**src/rtl/alu_seq_pkg.sv**
```systemverilog
// Shared state encoding, opcodes and op-table lookup for alu_op_sequencer.
package alu_seq_pkg;

    localparam logic [2:0] ST_IDLE    = 3'd0;
    localparam logic [2:0] ST_FETCH_A = 3'd1;
    localparam logic [2:0] ST_LOAD_A  = 3'd2;
    localparam logic [2:0] ST_FETCH_B = 3'd3;
    localparam logic [2:0] ST_LOAD_B  = 3'd4;
    localparam logic [2:0] ST_EXEC    = 3'd5;
    localparam logic [2:0] ST_STORE   = 3'd6;
    localparam logic [2:0] ST_DONE    = 3'd7;

    localparam logic [1:0] OPC_ADD = 2'b00;
    localparam logic [1:0] OPC_SUB = 2'b01;
    localparam logic [1:0] OPC_MUL = 2'b10;

    // Two bits per op, op 0 in the LSBs
    function automatic logic [1:0] op_code(input logic [31:0] tbl, input logic [3:0] idx);
        return tbl[{idx, 1'b0} +: 2];
    endfunction

endpackage

```
**src/rtl/mul_iter_counter.sv**
```systemverilog
// Multiply iteration counter: loads the iteration count from B, steps down once per
// accumulation and flags the final pass. SIGNED_MUL_EN loads |B| for a two's-complement B.
module mul_iter_counter #(
    parameter int DATA_W = 8
) (
    input  logic              clk,
    input  logic              rst,
    input  logic              load,
    input  logic              dec,
    input  logic [DATA_W-1:0] b,
    output logic [DATA_W-1:0] count,
    output logic              last,
    output logic              b_zero
);

    localparam logic [DATA_W-1:0] ONE_C  = DATA_W'(1);
    localparam logic [DATA_W-1:0] ZERO_C = {DATA_W{1'b0}};

    logic [DATA_W-1:0] mag_s;
    logic [DATA_W-1:0] count_r;

    // Iteration count implied by B (-128 maps to 128, which still fits unsigned)
    always_comb begin
        mag_s = b;
`ifdef SIGNED_MUL_EN
        if (b[DATA_W-1]) begin
            mag_s = (~b) + ONE_C;
        end else begin
            mag_s = b;
        end
`endif
    end

    // Remaining-iteration register
    always_ff @(posedge clk or posedge rst) begin
        if (rst) begin
            count_r <= ZERO_C;
        end else if (load) begin
            count_r <= mag_s;
        end else if (dec) begin
            count_r <= count_r - ONE_C;
        end else begin
            count_r <= count_r;
        end
    end

    assign count  = count_r;
    assign last   = (count_r == ONE_C);
    assign b_zero = (mag_s == ZERO_C);

endmodule

```
**src/rtl/alu_op_sequencer.sv**
```systemverilog
// Drives the shared ROM + ALU/accumulator datapath through a fixed NUM_OPS schedule.
// Optional macro SIGNED_MUL_EN: mul treats B as two's-complement (negative B subtracts A).
module alu_op_sequencer #(
    parameter int          ADDR_W   = 9,
    parameter int          DATA_W   = 8,
    parameter int          NUM_OPS  = 4,
    parameter int          OP_BASE  = 0,
    parameter logic [31:0] OP_TABLE = 32'b10_10_00_01
) (
    input  logic              clk,
    input  logic              rst,
    input  logic              start,
    input  logic [DATA_W-1:0] rom_data,
    output logic [ADDR_W-1:0] rom_addr,
    output logic              en_a,
    output logic              en_b,
    output logic              acc_clr,
    output logic              acc_en,
    output logic              op_sub,
    output logic              sel_mul,
    output logic              en_c,
    output logic [3:0]        op_idx,
    output logic [DATA_W-1:0] count,
    output logic              busy,
    output logic              done
);
    import alu_seq_pkg::*;

    localparam logic [ADDR_W-1:0] BASE_C   = ADDR_W'(OP_BASE);
    localparam logic [3:0]        LAST_IDX = 4'(NUM_OPS - 1);

    logic [2:0]        state_r;
    logic [ADDR_W-1:0] rom_addr_r;
    logic [3:0]        op_idx_r;
    logic              en_a_r, en_b_r, acc_clr_r, acc_en_r, en_c_r;
    logic              op_sub_r, sel_mul_r, busy_r, done_r;

    logic [1:0]        opc_s;
    logic              is_mul_s, is_sub_s;
    logic              cnt_load_s, cnt_dec_s, cnt_last_s, b_zero_s;
    logic [3:0]        idx_nxt_s;
    logic [ADDR_W-1:0] addr_b_s, addr_nxt_s;

    // Current-op decode, counter controls and next ROM addresses
    always_comb begin
        opc_s    = op_code(OP_TABLE, op_idx_r);
        is_mul_s = 1'b0;
        is_sub_s = 1'b0;
        case (opc_s)
            OPC_ADD: is_sub_s = 1'b0;
            OPC_SUB: is_sub_s = 1'b1;
            OPC_MUL: is_mul_s = 1'b1;
            default: is_sub_s = 1'b0;
        endcase
        cnt_load_s = (state_r == ST_LOAD_B) && sel_mul_r;
        cnt_dec_s  = (state_r == ST_EXEC);
        idx_nxt_s  = op_idx_r + 4'd1;
        addr_b_s   = BASE_C + ADDR_W'({op_idx_r, 1'b1});
        addr_nxt_s = BASE_C + ADDR_W'({idx_nxt_s, 1'b0});
    end

    mul_iter_counter #(.DATA_W(DATA_W)) u_cnt (
        .clk    (clk),
        .rst    (rst),
        .load   (cnt_load_s),
        .dec    (cnt_dec_s),
        .b      (rom_data),
        .count  (count),
        .last   (cnt_last_s),
        .b_zero (b_zero_s)
    );

    // Schedule FSM; every output is registered and strobes are set for the state being entered
    always_ff @(posedge clk or posedge rst) begin
        if (rst) begin
            state_r    <= ST_IDLE;
            rom_addr_r <= {ADDR_W{1'b0}};
            op_idx_r   <= 4'd0;
            en_a_r     <= 1'b0;
            en_b_r     <= 1'b0;
            acc_clr_r  <= 1'b0;
            acc_en_r   <= 1'b0;
            en_c_r     <= 1'b0;
            op_sub_r   <= 1'b0;
            sel_mul_r  <= 1'b0;
            busy_r     <= 1'b0;
            done_r     <= 1'b0;
        end else begin
            en_a_r    <= 1'b0;
            en_b_r    <= 1'b0;
            acc_clr_r <= 1'b0;
            acc_en_r  <= 1'b0;
            en_c_r    <= 1'b0;
            done_r    <= 1'b0;
            case (state_r)
                ST_IDLE: begin
                    if (start) begin
                        state_r    <= ST_FETCH_A;
                        op_idx_r   <= 4'd0;
                        rom_addr_r <= BASE_C;
                        busy_r     <= 1'b1;
                    end else begin
                        state_r <= ST_IDLE;
                    end
                end
                ST_FETCH_A: begin
                    state_r <= ST_LOAD_A;
                    en_a_r  <= 1'b1;
                end
                ST_LOAD_A: begin
                    state_r    <= ST_FETCH_B;
                    rom_addr_r <= addr_b_s;
                end
                ST_FETCH_B: begin
                    state_r   <= ST_LOAD_B;
                    en_b_r    <= 1'b1;
                    acc_clr_r <= is_mul_s;
                    sel_mul_r <= is_mul_s;
                    op_sub_r  <= is_sub_s;
                end
                ST_LOAD_B: begin
                    if (sel_mul_r && !b_zero_s) begin
                        state_r  <= ST_EXEC;
                        acc_en_r <= 1'b1;
`ifdef SIGNED_MUL_EN
                        op_sub_r <= rom_data[DATA_W-1];
`endif
                    end else begin
                        state_r <= ST_STORE;
                        en_c_r  <= 1'b1;
                    end
                end
                ST_EXEC: begin
                    if (cnt_last_s) begin
                        state_r <= ST_STORE;
                        en_c_r  <= 1'b1;
                    end else begin
                        acc_en_r <= 1'b1;
                    end
                end
                ST_STORE: begin
                    op_sub_r  <= 1'b0;
                    sel_mul_r <= 1'b0;
                    if (op_idx_r == LAST_IDX) begin
                        state_r <= ST_DONE;
                        done_r  <= 1'b1;
                    end else begin
                        state_r    <= ST_FETCH_A;
                        op_idx_r   <= idx_nxt_s;
                        rom_addr_r <= addr_nxt_s;
                    end
                end
                ST_DONE: begin
                    state_r <= ST_IDLE;
                    busy_r  <= 1'b0;
                end
                default: begin
                    state_r <= ST_IDLE;
                    busy_r  <= 1'b0;
                end
            endcase
        end
    end

    assign rom_addr = rom_addr_r;
    assign en_a     = en_a_r;
    assign en_b     = en_b_r;
    assign acc_clr  = acc_clr_r;
    assign acc_en   = acc_en_r;
    assign op_sub   = op_sub_r;
    assign sel_mul  = sel_mul_r;
    assign en_c     = en_c_r;
    assign op_idx   = op_idx_r;
    assign busy     = busy_r;
    assign done     = done_r;

endmodule

```
**config.mk**
```make
export PLATFORM = ihp-sg13g2
export DESIGN_NAME = alu_op_sequencer
export DESIGN_NICKNAME = d
export VERILOG_FILES = /design/src/rtl/alu_seq_pkg.sv /design/src/rtl/mul_iter_counter.sv /design/src/rtl/alu_op_sequencer.sv
export SDC_FILE = /design/constraint.sdc
export NUM_CORES = 1
export LEC_CHECK = 0
export BUFFER_PORTS_ARGS = -buffer_cell sg13g2_buf_2
export CORE_ASPECT_RATIO = 1.2
export CORE_MARGIN = 22
export CORE_UTILIZATION = 25
export DETAILED_ROUTE_END_ITERATION = 6
export GPL_ROUTABILITY_DRIVEN = 1
export HOLD_SLACK_MARGIN = 0.03
export MAX_ROUTING_LAYER = Metal4
export PLACE_DENSITY = 0.44
export SLEW_MARGIN = 20
export SYNTH_ARGS = -nofsm -noshare
export SYNTH_HDL_FRONTEND = slang
export SYNTH_SLANG_ARGS = --single-unit
```
**constraint.sdc**
```tcl
create_clock -name clk -period 3.07 [get_ports clk]
set_input_delay 0.307 -clock clk [delete_from_list [all_inputs] [get_ports clk]]
set_output_delay 0.307 -clock clk [all_outputs]
set_load 0.02 [all_outputs]
```
-- Yosys cells after proc, flatten, opt, wreduce, memory -nomap -nowiden
Cells that the tools add are included.
- equality and inequality tests: 14
- add/subtract/negate cells: 2
- mux-type cells: 30
- reductions and logical operators: 13
- shifts and indexed selects: 1
- operators with widths (kind ; count):
    32-bit by 6-bit indexed part select with 2-bit output, first input constant ; 1
    9-bit one-hot mux with 3 select lines ; 1
    3-bit one-hot mux with 8 select lines ; 1
    9-bit two-way mux ; 2
    8-bit two-way mux ; 2
    1-bit two-way mux ; 13
    3-bit equality test, second input constant ; 4
    1-bit one-hot mux with 2 select lines ; 5
    8-bit by 1-bit equality test with 1-bit output, second input constant ; 1
    8-bit logical NOT ; 1
    4-bit two-way mux ; 2
    4-bit one-hot mux with 2 select lines ; 1
    2-bit nonzero test ; 4
    8-bit by 1-bit subtractor with 8-bit output, second input constant ; 1
    3-bit by 2-bit equality test with 1-bit output, second input constant ; 2
    3-bit two-way mux ; 2
    3-bit AND reduction ; 2
    4-bit by 1-bit adder with 4-bit output, second input constant ; 1
    4-bit by 2-bit equality test with 1-bit output, second input constant ; 1
    2-bit != test, second input constant ; 2
    3-bit by 1-bit equality test with 1-bit output, second input constant ; 1
    3-bit logical NOT ; 1
    3-bit nonzero test ; 1
    2-bit by 1-bit equality test with 1-bit output, second input constant ; 1
    other kinds (6) ; 7
- word-level logic and storage cells: 73
- output and inout bits: 30
- bits in registers: 33
- bits of input ports: 11

-- Longest topological paths before layout
- depth after elaboration: 5
- gate-level depth with buffers: 6
- depth with buffers taken out: 4

-- Modules after synthesis
Synthesis repeated with hierarchy kept, for this count alone.
- cell total of the unflattened synthesis: 162
- area total of the unflattened synthesis: 2728.8 um2
- modules (own cells, without submodules) (module ; times used ; seq. area each (um2) ; cells each ; area an instance (um2)):
    alu_op_sequencer ; 1 ; 1028.8 ; 112 ; 1910.5
    mul_iter_counter ; 1 ; 391.9 ; 50 ; 818.3

-- Worst setup path before layout
No wires, ideal clock.
- kind: reg2reg
- start: register op_idx_r[3] (netlist: op_idx[3])
- end: register rom_addr_r[3] (netlist: rom_addr[3])
- cell stages (with the launch flop): 5
- path buffers: 0
- period minus slack after synthesis: 1.041 ns
- path slack: 2.029 ns
- arrival: 0.919 ns
- data required time: 2.948 ns
- library setup time: 0.122 ns
- path through: dfrbpq_1 > nor2_2 > nand3_1 > o21ai_1 > mux2_1
- longest elaborated chain between the ends: 3
- RTL lines (item ; line ; source):
    start: declaration ; alu_op_sequencer.sv:34 ; logic [3:0] op_idx_r;
    start signal: assignment ; alu_op_sequencer.sv:149 ; op_idx_r <= idx_nxt_s;
    4-bit by 2-bit equality test with 1-bit output ; alu_op_sequencer.sv:144 ; if (op_idx_r == LAST_IDX) begin
    2-bit != test (no line) ; - ;
    3-bit AND reduction (no line) ; - ;
    end signal: assignment ; alu_op_sequencer.sv:77 ; rom_addr_r <= {ADDR_W{1'b0}};
    end signal: assignment ; alu_op_sequencer.sv:112 ; rom_addr_r <= addr_b_s;
    end signal: assignment ; alu_op_sequencer.sv:150 ; rom_addr_r <= addr_nxt_s;
    end: declaration ; alu_op_sequencer.sv:33 ; logic [ADDR_W-1:0] rom_addr_r;
Every way passes these cells.
A chain may end at the register's enable or synchronous reset.

-- Worst setup path after layout
Same ends and word-level chain as after synthesis.

==> results <==
- Leaving out fill and tap cells, the most frequent cells in the layout are buf_2, dfrbpq_1, nor2_1.
- The count of final hold-check violations is 0.
- The relative area change from synthesis to final layout is 17.58%.
- The final critical-path share of the clock period is 0.3836.
- The via count normalized by instance count is slightly below 6.
- The worst setup path is launched from a register.
- The design received a total of 0 well taps at floorplan.
- The nature of the critical path endpoint is a register.
- The via count of the first global-routing pass is 1368.
- The gate family responsible for the most delay along the worst path is compound AO/OA/AOI/OAI gates.
- The placement row count is 30.
- The number of resized instances in the post-cts repair step is 0.
- The largest individual stage delay along the critical path comes from the cell o21ai_1.
- The final design area excluding fillers is about 3200 sq um.
- The ratio of cells with drive above 1 in the final layout is 0.2304.
- The achievable clock frequency is around 850 MHz.
- The floorplan core area is 10780 sq um.
- The iteration count of the initial detailed-routing pass is 4.
- The number of antenna violations at the first check in global routing was 0.
- The hold-fix buffer count after cts is 0.
- Summed over all layers, the routed wires come to 5799 um.
- The number of distinct library cell variants in the gate-level netlist after synthesis is 31.
- Setup violations remaining at the end of the flow were counted as 0.
- The synthesized area divided by synthesized cell count is about 16 sq um.
- The CTS tree is done.
- The worst hold slack across all endpoints is 0.2549 ns.
- Walking the worst path, the cells encountered are nor2_2 -> nand3_1 -> o21ai_1 -> mux2_1.
- The worst voltage drop across the vdd grid is ~0.0022 V.
- In this run the static leakage power is around 480 nW.
- The number of max-cap violations is 0.
- The later-pin clock latency in the skew report is between 0.2 and 0.25 ns.
- Of the post-synthesis cell area, the dominant cell type holds 0.5213.
- The peak per-stage delay on the critical path is 0.31 ns.
- The data required time of the critical path is ~3.2 ns.
- The wire-length estimate of the detail-placed layout is between 4000 and 5000 um.
- In this run, CTS created clock tree buffers numbering 9.
- The die outline area is 22060 sq um.
- The congestion estimate from routability-driven global placement came to roughly 0.62.
- The post-route minimum period is between 1 and 1.5 ns.
- At the worst endpoint, the arrival time is approximately 1.3 ns.
- For this block, the initial DRC count from the detailed router was 52.
- The routed length per placed instance is roughly 27 um.
- The worst slew margin relative to its limit is 0.8861.
- The clock skew is between 0.004 and 0.005 ns.
- The number of antenna cells inserted is 0.
- Counting every sink on the clock net gives 29.
- The number of max-fanout violations in the final report is 0.
- The longest clock path from root to sink contains 2 buffers.
- The number of buffers and inverters on the critical path is 0.
- For the pin with the worst max-slew slack, the measured transition is ~0.29 ns.
- Setup repair after global routing left no endpoint under its margin.
- By startpoint and endpoint, the worst setup path is classified as reg2reg.
- The run finished with clean final reports.
- The initial utilization of the core area, before any placement, comes to 0.2529.
- The pin count of the biggest net entering global routing is 9.
- The number of nets in the layout is 227.
- By area the synthesized netlist is led by dfrbpq_1, nor2_1, a21o_1, nand3_1, nand2_1.
- The floorplan step set the die height to between 150 and 200 um.
- The total negative slack is 0 ns.
- The leading area contributor after synthesis is dfrbpq_1.
- The overall routing resource usage is 0.05457.
- The total grt overflow is 0.
- The first-pass GRT wire length is slightly below 9000 um.
- The via count is 1260.
- Buffers placed on the I/O ports in this run total 36.
- The count of H-tree levels built during CTS is 3.
- The instance count of the mapped netlist is between 150 and 200.
- The top fanout value on the critical path is 6.
- The synthesized design contains 29 register bits.
- The path class of the tightest hold or removal check is in2reg.
- The die is about 140 um wide.
- The max-slew violation count came to 0.
- The final routed DRC violation total is 0.
- The placed instances occupy a cell area of 3057 sq um.
- The most common library cell in the layout ignoring fill and taps is buf_2.
- The share of the yosys chip area belonging to registers is 0.5213.
- The post-synth design cell area is 2725 sq um.
- The overall power is about 1.5 mW.
- Post-CTS timing repair inserted 0 buffers for setup.
- The remaining antenna violation count after routing is 0.
- The number of top-level pins is slightly above 40.
- The number of warnings issued by yosys is 1.
- The buffer type at the clock tree root is buf_4.
- The areal power density over the cells is 453.8 nW/um^2.
- Clock-pin slew was measured on the worst setup and hold paths at approximately 0.04 ns.
power by group:
group / switching (mW) / internal, mW / total (mW)
Combinational: 0.283 / 0.197 / 0.480
Sequential: 0.0710 / 0.701 / 0.772
Clock: 0.0917 / 0.110 / 0.202
Total: 0.446 / 1.01 / 1.45
cells in the mapped netlist, drive strengths merged:
master and instances:
a21o 10, xor2 2, mux2 2, and4 1, nand3 14, and3 1
a21oi 6, inv 8, nor2b 4, o21ai 8, dfrbpq 29, tielo 1
or2 3, nand3b 1, nor2 20, buf 11, nor4 3, and2 4
a22oi 5, a221oi 1, nand2b 6, xnor2 4, nor3 2, nand4 5
nand2 15
metrics by stage:
stage / cells / setup slack [ns] / util
2_1_floorplan: 169 / 2.029 / -
3_3_place_gp: 205 / 1.892 / 0.2837
3_5_place_dp: 205 / 1.898 / 0.2837
4_1_cts: 217 / 1.880 / 0.2973
5_1_grt: 217 / 1.803 / 0.2973
6_report: 217 / 1.892 / 0.2973
cell type report:
type                            count  area [sq um]
Fill cell                         746          7573
Sequential cell                    29          1421
Multi-Input combinational cell    117          1158
Timing Repair Buffer               47         406.4
Clock buffer                        9         130.6
Inverter                            8         43.55
Tie cell                            4         29.03
Clock inverter                      3         16.33
cell families after synthesis:
group | share of synthesized area
mux | 0.01332
other cells | 0.002663
buf+inv | 0.05127
flops | 0.5213
compound gates | 0.1184
xor+xnor | 0.03196
simple gates | 0.2610
worst paths after layout:
check / slack [ns] / end / depth (start not counted) / start
setup / recovery: 1.89 / rom_addr[3] / 4 / op_idx[3]
hold / removal: 0.25 / u_cnt.count[2] / 3 / rom_data[2]
setup reg to reg: 1.89 / rom_addr[3] / 4 / op_idx[3]
hold reg to reg: 0.30 / op_sub / 2 / op_sub
max in group asynchronous: 2.30 / rom_addr[0] / 3 / rst
min in group asynchronous: 0.45 / done / 2 / rst
sequential cells by signal (all words and copies together) (netlist names):
register,flops
u_cnt.count,8
done,1
busy,1
state_r,3
rom_addr,5
en_a,1
op_sub,1
acc_en,1
sel_mul,1
en_c,1
acc_clr,1
op_idx,4
en_b,1
tightest hold or removal path: stages:
cell and delay, ns:
buf_2 0.06, nand2_1 0.03, o21ai_1 0.04
metal layers:
layer	track usage	vias up	wire length, um
Metal2	0.09892	568	3164
Metal5	-	-	0
Metal4	0	0	72
Metal3	0.06195	10	2563
Metal1	-	682	-
(Power assumes the default switching activity.)
